**src/rtl/uart_tx_arbiter_if.sv**
```systemverilog
// rtl/uart_tx_arbiter_if.sv - requester and uart_tx handshake bundle for uart_tx_arbiter
interface uart_tx_arbiter_if;
    logic [7:0] req0_data_i;
    logic       req0_valid_i;
    logic       req0_ready_o;
    logic [7:0] req1_data_i;
    logic       req1_valid_i;
    logic       req1_ready_o;
    logic [7:0] tx_data_o;
    logic       tx_ready_o;
    logic       tx_valid_i;
    logic       grant_o;
    logic       busy_o;
    logic       timeout_o;

    modport slave (
        input  req0_data_i, req0_valid_i, req1_data_i, req1_valid_i, tx_valid_i,
        output req0_ready_o, req1_ready_o, tx_data_o, tx_ready_o, grant_o, busy_o, timeout_o
    );

    modport master (
        output req0_data_i, req0_valid_i, req1_data_i, req1_valid_i, tx_valid_i,
        input  req0_ready_o, req1_ready_o, tx_data_o, tx_ready_o, grant_o, busy_o, timeout_o
    );
endinterface

```
**src/rtl/uart_tx_arbiter.sv**
```systemverilog
// rtl/uart_tx_arbiter.sv - two-requester round-robin arbiter feeding one uart_tx
module uart_tx_arbiter #(
    parameter int GAP_CYC     = 2,
    parameter int TIMEOUT_CYC = 125000
) (
    input logic               clk_i,
    input logic               nreset_i,
    uart_tx_arbiter_if.slave  bus
);
    typedef enum logic [1:0] {IDLE, SEND, GAP} state_t;

    localparam logic [19:0] TO_LAST  = 20'(TIMEOUT_CYC - 1);
    localparam logic [7:0]  GAP_LAST = 8'(GAP_CYC - 1);

    state_t      state_q, state_d;
    logic [19:0] cnt_q, cnt_d;
    logic [7:0]  gap_q, gap_d;
    logic [7:0]  tx_data_q, tx_data_d;
    logic        grant_q, grant_d;
    logic        last_q, last_d;
    logic        take0, take1, timeout;

    always_ff @(posedge clk_i or negedge nreset_i) begin
        if (!nreset_i) begin
            state_q   <= IDLE;
            cnt_q     <= '0;
            gap_q     <= '0;
            tx_data_q <= 8'h00;
            grant_q   <= 1'b0;
            last_q    <= 1'b1;
        end else begin
            state_q   <= state_d;
            cnt_q     <= cnt_d;
            gap_q     <= gap_d;
            tx_data_q <= tx_data_d;
            grant_q   <= grant_d;
            last_q    <= last_d;
        end
    end

    always_comb begin
        state_d   = state_q;
        cnt_d     = cnt_q;
        gap_d     = gap_q;
        tx_data_d = tx_data_q;
        grant_d   = grant_q;
        last_d    = last_q;
        take0     = 1'b0;
        take1     = 1'b0;
        timeout   = 1'b0;
        case (state_q)
            IDLE: begin
                // On contention the requester that did not own the last frame wins.
                take0 = bus.req0_valid_i && (!bus.req1_valid_i || last_q);
                take1 = bus.req1_valid_i && (!bus.req0_valid_i || !last_q);
                if (take0 || take1) begin
                    tx_data_d = take0 ? bus.req0_data_i : bus.req1_data_i;
                    grant_d   = take1;
                    last_d    = take1;
                    cnt_d     = '0;
                    state_d   = SEND;
                end
            end
            SEND: begin
                // Completion takes priority over a timeout landing on the same cycle.
                if (bus.tx_valid_i) begin
                    cnt_d   = '0;
                    gap_d   = '0;
                    state_d = GAP;
                end else if (cnt_q == TO_LAST) begin
                    timeout = 1'b1;
                    cnt_d   = '0;
                    gap_d   = '0;
                    state_d = GAP;
                end else begin
                    cnt_d = cnt_q + 20'd1;
                end
            end
            GAP: begin
                if (gap_q == GAP_LAST) begin
                    gap_d   = '0;
                    state_d = IDLE;
                end else begin
                    gap_d = gap_q + 8'd1;
                end
            end
            default: state_d = IDLE;
        endcase
    end

    assign bus.req0_ready_o = take0;
    assign bus.req1_ready_o = take1;
    assign bus.tx_data_o    = tx_data_q;
    assign bus.tx_ready_o   = (state_q == SEND);
    assign bus.grant_o      = grant_q;
    assign bus.busy_o       = (state_q != IDLE);
    assign bus.timeout_o    = timeout;
endmodule

```
**src/flat_wrapper.sv**
```systemverilog
// flat-port wrapper written by rule: the top's interface ports become plain ports
module uart_tx_arbiter_flat 
#(
    parameter int GAP_CYC     = 2,
    parameter int TIMEOUT_CYC = 125000
)
  (clk_i, nreset_i, bus_req0_data_i, bus_req0_valid_i, bus_req1_data_i, bus_req1_valid_i, bus_tx_valid_i, bus_req0_ready_o, bus_req1_ready_o, bus_tx_data_o, bus_tx_ready_o, bus_grant_o, bus_busy_o, bus_timeout_o);
  uart_tx_arbiter_if bus_i ();
  input logic clk_i;
  input logic nreset_i;
  input wire logic [$bits(bus_i.req0_data_i)-1:0] bus_req0_data_i;
  input wire logic [$bits(bus_i.req0_valid_i)-1:0] bus_req0_valid_i;
  input wire logic [$bits(bus_i.req1_data_i)-1:0] bus_req1_data_i;
  input wire logic [$bits(bus_i.req1_valid_i)-1:0] bus_req1_valid_i;
  input wire logic [$bits(bus_i.tx_valid_i)-1:0] bus_tx_valid_i;
  output wire logic [$bits(bus_i.req0_ready_o)-1:0] bus_req0_ready_o;
  output wire logic [$bits(bus_i.req1_ready_o)-1:0] bus_req1_ready_o;
  output wire logic [$bits(bus_i.tx_data_o)-1:0] bus_tx_data_o;
  output wire logic [$bits(bus_i.tx_ready_o)-1:0] bus_tx_ready_o;
  output wire logic [$bits(bus_i.grant_o)-1:0] bus_grant_o;
  output wire logic [$bits(bus_i.busy_o)-1:0] bus_busy_o;
  output wire logic [$bits(bus_i.timeout_o)-1:0] bus_timeout_o;
  assign bus_i.req0_data_i = bus_req0_data_i;
  assign bus_i.req0_valid_i = bus_req0_valid_i;
  assign bus_i.req1_data_i = bus_req1_data_i;
  assign bus_i.req1_valid_i = bus_req1_valid_i;
  assign bus_i.tx_valid_i = bus_tx_valid_i;
  assign bus_req0_ready_o = bus_i.req0_ready_o;
  assign bus_req1_ready_o = bus_i.req1_ready_o;
  assign bus_tx_data_o = bus_i.tx_data_o;
  assign bus_tx_ready_o = bus_i.tx_ready_o;
  assign bus_grant_o = bus_i.grant_o;
  assign bus_busy_o = bus_i.busy_o;
  assign bus_timeout_o = bus_i.timeout_o;
  uart_tx_arbiter #(.GAP_CYC(GAP_CYC), .TIMEOUT_CYC(TIMEOUT_CYC)) u_core (.clk_i(clk_i), .nreset_i(nreset_i), .bus(bus_i));
endmodule
```
**config.mk**
```make
export PLATFORM = asap7
export DESIGN_NAME = uart_tx_arbiter_flat
export DESIGN_NICKNAME = d
export VERILOG_FILES = /design/src/rtl/uart_tx_arbiter_if.sv /design/src/rtl/uart_tx_arbiter.sv /design/src/flat_wrapper.sv
export SDC_FILE = /design/constraint.sdc
export NUM_CORES = 1
export LEC_CHECK = 0
export BUFFER_PORTS_ARGS = -buffer_cell BUFx3_ASAP7_75t_R
export CAP_MARGIN = 10
export CORE_MARGIN = 1
export CORE_UTILIZATION = 45
export CORNER = BC
export CTS_CLUSTER_SIZE = 25
export DETAILED_ROUTE_END_ITERATION = 16
export MAX_ROUTING_LAYER = M5
export PLACE_DENSITY_LB_ADDON = 0.12
export SLEW_MARGIN = 20
export SYNTH_ARGS = -nofsm -noshare
export SYNTH_HDL_FRONTEND = slang
export SYNTH_SLANG_ARGS = --single-unit
export TNS_END_PERCENT = 1
```
**constraint.sdc**
```tcl
# times in ps, capacitances in fF
create_clock -name clk_i -period 230 [get_ports clk_i]
set_input_delay 23 -clock clk_i [delete_from_list [all_inputs] [get_ports clk_i]]
set_output_delay 23 -clock clk_i [all_outputs]
set_load 2 [all_outputs]
```
---- After elaboration in Yosys (flattened, before gate mapping) ----
Cells that the tools add are included.
cells by class
  add/sub/neg operators ................... 2
  equality and inequality tests ........... 7
  mux-type cells .......................... 19
  reductions and logical operators ........ 16
operators by type and width
  cell                                                   number
  two-way mux 20 bit                                     3
  case mux 20 bit (2 select lines)                       1
  two-way mux 8 bit                                      4
  adder 20 x 1 -> 20 bit, second input constant          1
  == test 20 x 17 -> 1 bit, second input constant        1
  case mux 8 bit (2 select lines)                        1
  adder 8 x 1 -> 8 bit, second input constant            1
  == test 8 x 1 -> 1 bit, second input constant          1
  two-way mux 2 bit                                      4
  case mux 2 bit (3 select lines)                        1
  AND reduction 2 bit                                    3
  nonzero test 2 bit                                     3
  two-way mux 1 bit                                      5
  inequality test 2 x 1 -> 1 bit, second input constant  2
  logical NOT 1 bit                                      3
  logical OR 1 bit                                       3
  inequality test 3 x 2 -> 1 bit, second input constant  1
  AND reduction 3 bit                                    1
  == test 2 x 1 -> 1 bit, second input constant          1
  == test 2 bit, second input constant                   1
  logical AND 1 bit                                      2
  logical NOT 2 bit                                      1
word-level totals
  register bits after elaboration ......... 40
  input bits .............................. 21
  output and inout bits ................... 14
  word-level logic and storage cells ...... 50

---- Longest topological paths before layout ----
  depth in word-level cells ............... 6
  gate-level depth with buffers ........... 7
  mapped depth without buffers ............ 5

---- Least setup slack after synthesis ----
No wires, ideal clock.
  path type ............................... reg2reg
  from .................................... register u_core.cnt_q[7]
  to ...................................... register u_core.cnt_q[15]
  library setup time ...................... 14.6 ps
  arrival ................................. 197.4 ps
  data required time ...................... 215.4 ps
  setup slack ............................. 17.9 ps
  stages on the path, launching flop included .. 6
  path buffers ............................ 0
  period minus slack after synthesis ...... 212.1 ps
  cell sequence ........................... DFFASRHQNx1 -> OR4x1 -> OR3x1 -> OR5x1 -> XOR2x2 -> AND2x2
between the ends
  word-level cells in the longest chain between the ends .. 4
  elaborated cells between the ends (all ways) .. 5
  classes of those cells .................. add/sub (1); eq/ne (1); mux (3)
RTL lines
  what                                                                       RTL line                                      RTL
  start, declared                                                            uart_tx_arbiter.sv:16                         logic [19:0] cnt_q, cnt_d;
  start signal, assigned                                                     uart_tx_arbiter.sv:33                         cnt_q <= cnt_d;
  adder 20 x 1 -> 20 bit / == test 20 x 17 -> 1 bit (equally long branches)  uart_tx_arbiter.sv:76, uart_tx_arbiter.sv:70
  two-way mux 20 bit (*)                                                     uart_tx_arbiter.sv:70                         end else if (cnt_q == TO_LAST) begin
  two-way mux 20 bit (*)                                                     uart_tx_arbiter.sv:66                         if (bus.tx_valid_i) begin
  case mux 20 bit (2 select lines) (*)                                       uart_tx_arbiter.sv:51                         case (state_q)
Every way passes the cells marked *; elsewhere a longest branch is shown, timed or not.
A chain may end at the register's enable or synchronous reset.

---- Worst setup path after layout ----
  from .................................... register u_core.cnt_q[6]
  to ...................................... output port bus_timeout_o
between the ends
  word-level cells in the longest chain between the ends .. 4
RTL lines
  what                      RTL line               RTL
  == test 20 x 17 -> 1 bit  uart_tx_arbiter.sv:70
  two-way mux 1 bit         uart_tx_arbiter.sv:70
  two-way mux 1 bit         uart_tx_arbiter.sv:66
  two-way mux 1 bit         uart_tx_arbiter.sv:51
  end, declared             flat_wrapper.sv:22     output wire logic [$bits(bus_i.timeout_o)-1:0] bus_timeout_o;
Every way passes these cells.

==> impl_metrics.ini <==
[status]
status = finished, violations left
violations = negative setup slack

[grt]
grt_usage = 0.0880
grt_max_degree = 41
grt_remaining_overflow = 0
grt_pass1_vias = 2230
grt_pass1_wl_um = 992

[floorplan]
die_y_um = 10.7
core_area_sq_um = 71.9
die-area_sq_um = 114
ioPinCount = 35
start_util = 0.469
fp.dieW_um = 10.7
rows = 31

[drt]
drc = 0
vias_per_cell = 6.31
first_pass_iters = 3
drt_iter0_drc = 45
totalWireLength_um = 600
wl_per_cell_um = 1.58
ant_nets = 0
num_vias = 2396

[sta]
rsz0062_at_grt = yes
setup_ws_ps = -8.56
fmax_mhz = 4190
post-route-period-util = 1.04
slew_headroom = 0.680
holdWs_ps = 0.956
final-hold-violation-count = 0
drv_slew = 0
fin_tns_setup_ps = -8.56
worstMarginPinSlew_ps = 102
fin_crit_ps = 239
setup_viol = 1
skew_ps = 4.31

[synthesis]
synth-seq-cells = 40
yosysSeqAreaShare = 0.450
synthArstFlopShare = 1.00
synth_cell_types = 27
synth.most_common_cell = DFFASRHQNx1
yosys.area_share.simple = 0.290
avgSynthCellArea_sq_um = 0.142
netlist_instances = 238
synthTopCellsByArea = DFFASRHQNx1 (45%), XOR2x2 (5.2%), NAND2x1 (5.2%), AND2x2 (4.9%), INVx1 (4.3%)
synth_flop_cell = DFFASRHQNx1
yosysTopAreaCell = DFFASRHQNx1
synth_comb_area_leader = simple AND/OR/NAND/NOR gates
synth-adder-area-share = 0
synth_top_cell_area_share = 0.450
synth_area_sq_um = 33.7
synth-xor-area-share = 0.0714
yosysWarnings = 1
synth_compound_area_frac = 0.125
synth_commonest_cells = DFFASRHQNx1 (40), INVx1 (33), NAND2x1 (20)

[flow_run]
max-cap-violations = 0

[place]
dp.cells = 370
finalWeightedCongestion = 0.558
io_buffers = 34
place_ws_ps = 18.8
place_hpwl_um = 447

[min_path]
hold_path_class = primary input to asynchronous set/reset pin

[final_layout]
finalCoreUtilization = 0.570
area_growth_pct = 21.5
diodes = 0
drive_above_1_share = 0.340
fin_nets = 338
final_cell_count_no_fill = 380

[clock_network]
clock_latency_ps = 40
clk_pin_slew_worst_paths_ps = 29
clkSinkCount = 40
numCtsBuffers = 5
cts_max_level = 2
cts-resized-gates = 0
cts_root_buf = BUFx2
tritoncts = done
clk_path_buf_depth = 2

[critical_path]
endpoint_kind = output port
crit_arrival_ps = 216
worstSetupStartpointType = flop
crit_type = flop to output port
cp.required_ps = 207
crit_fanout = 3

[power]
p_leak_uw = 0.0201
p_per_area_mw_per_mm2 = 21300
ir_drop_v = 0.00614
[sequential cells by signal (all words and copies together) (netlist names)]
register,flops
u_core.bus.grant_o,1
u_core.gap_q,8
u_core.last_q,1
u_core.bus.tx_data_o,8
u_core.state_q,2
u_core.cnt_q,20
[metal layers]
metal | GRT usage | vias to the layer above | wire length [um]
M5 | 0.0195 | 0 | 22
M6 | - | 0 | 0
M4 | 0.0227 | 25 | 36
M1 | - | 927 | -
M2 | 0.157 | 1348 | 257
M7 | - | - | 0
M3 | 0.132 | 96 | 284
[cells by family after synthesis]
kind of cell,Yosys count
buffers and inverters,42
AO/OA/AOI/OAI,36
XOR/XNOR,15
other,1
flip-flops,40
AND/OR/NAND/NOR,104
[cell type report]
type / instances / area, sq um
Multi-Input combinational cell: 155 / 16.4
Clock buffer: 7 / 0.671
Sequential cell: 40 / 15.2
Timing Repair Buffer: 42 / 3.66
Tie cell: 40 / 1.75
Fill cell: 402 / 30.9
Clock inverter: 1 / 0.0729
Inverter: 33 / 1.44
Tap cell: 62 / 1.81
[power breakdown]
group | leakage (uW) | internal (uW) | switching, uW
logic | 0.0153 | 186 | 215
clock network | 0.000538 | 66.8 | 87.3
registers | 0.00425 | 267 | 49.7
[critical path, stage by stage, from the launching register on]
cell and delay, ps:
DFFASRHQNx1 50, INVx1 12, AND4x1 22, AND5x1 26, AND5x1 28, AND4x1 22
BUFx3 14
[layout by cell type, fill, tap and decap left out, drive strengths merged]
master,n
INV,34
AO21,7
BUF,49
OA211,10
OR2,6
OR3,12
XOR2,11
AO211,1
NOR2,5
AND5,6
AND4,7
XNOR2,4
AO31,1
DFFASRHQN,40
OR4,10
OAI21,6
AND2,19
OR5,4
OA21,1
NOR3,1
TIEHI,40
NAND2,20
AND3,14
AOI21,10
[worst paths after layout]
check	from	to	slack, ps	cells after the start
max in group asynchronous	nreset_i	u_core.last_q	178	2
hold reg to reg	u_core.bus.tx_data_o[3]	u_core.bus.tx_data_o[3]	40	1
setup reg to reg	u_core.cnt_q[7]	u_core.cnt_q[15]	11	5
min in group clk_i	bus_req0_data_i[4]	u_core.bus.tx_data_o[4]	6	4
hold / removal	nreset_i	u_core.cnt_q[6]	1	2
setup / recovery	u_core.cnt_q[6]	bus_timeout_o	-9	6
[through the flow]
step,cell area [sq um],total power (uW)
4_1_cts,40.9,878
2_1_floorplan,35.4,615
6_report,41.0,872
3_5_place_dp,40.1,726
5_1_grt,41.0,906
3_3_place_gp,40.1,724
[timing repair]
action	in CTS	in global routing
cloned	0	0
hold buffers	1	0
endpoints found under the hold margin	39	0
setup endpoints to repair	1	1
setup buffers	0	1
pin swaps	3	0
No activity file was read; power rests on OpenSTA's default activity.
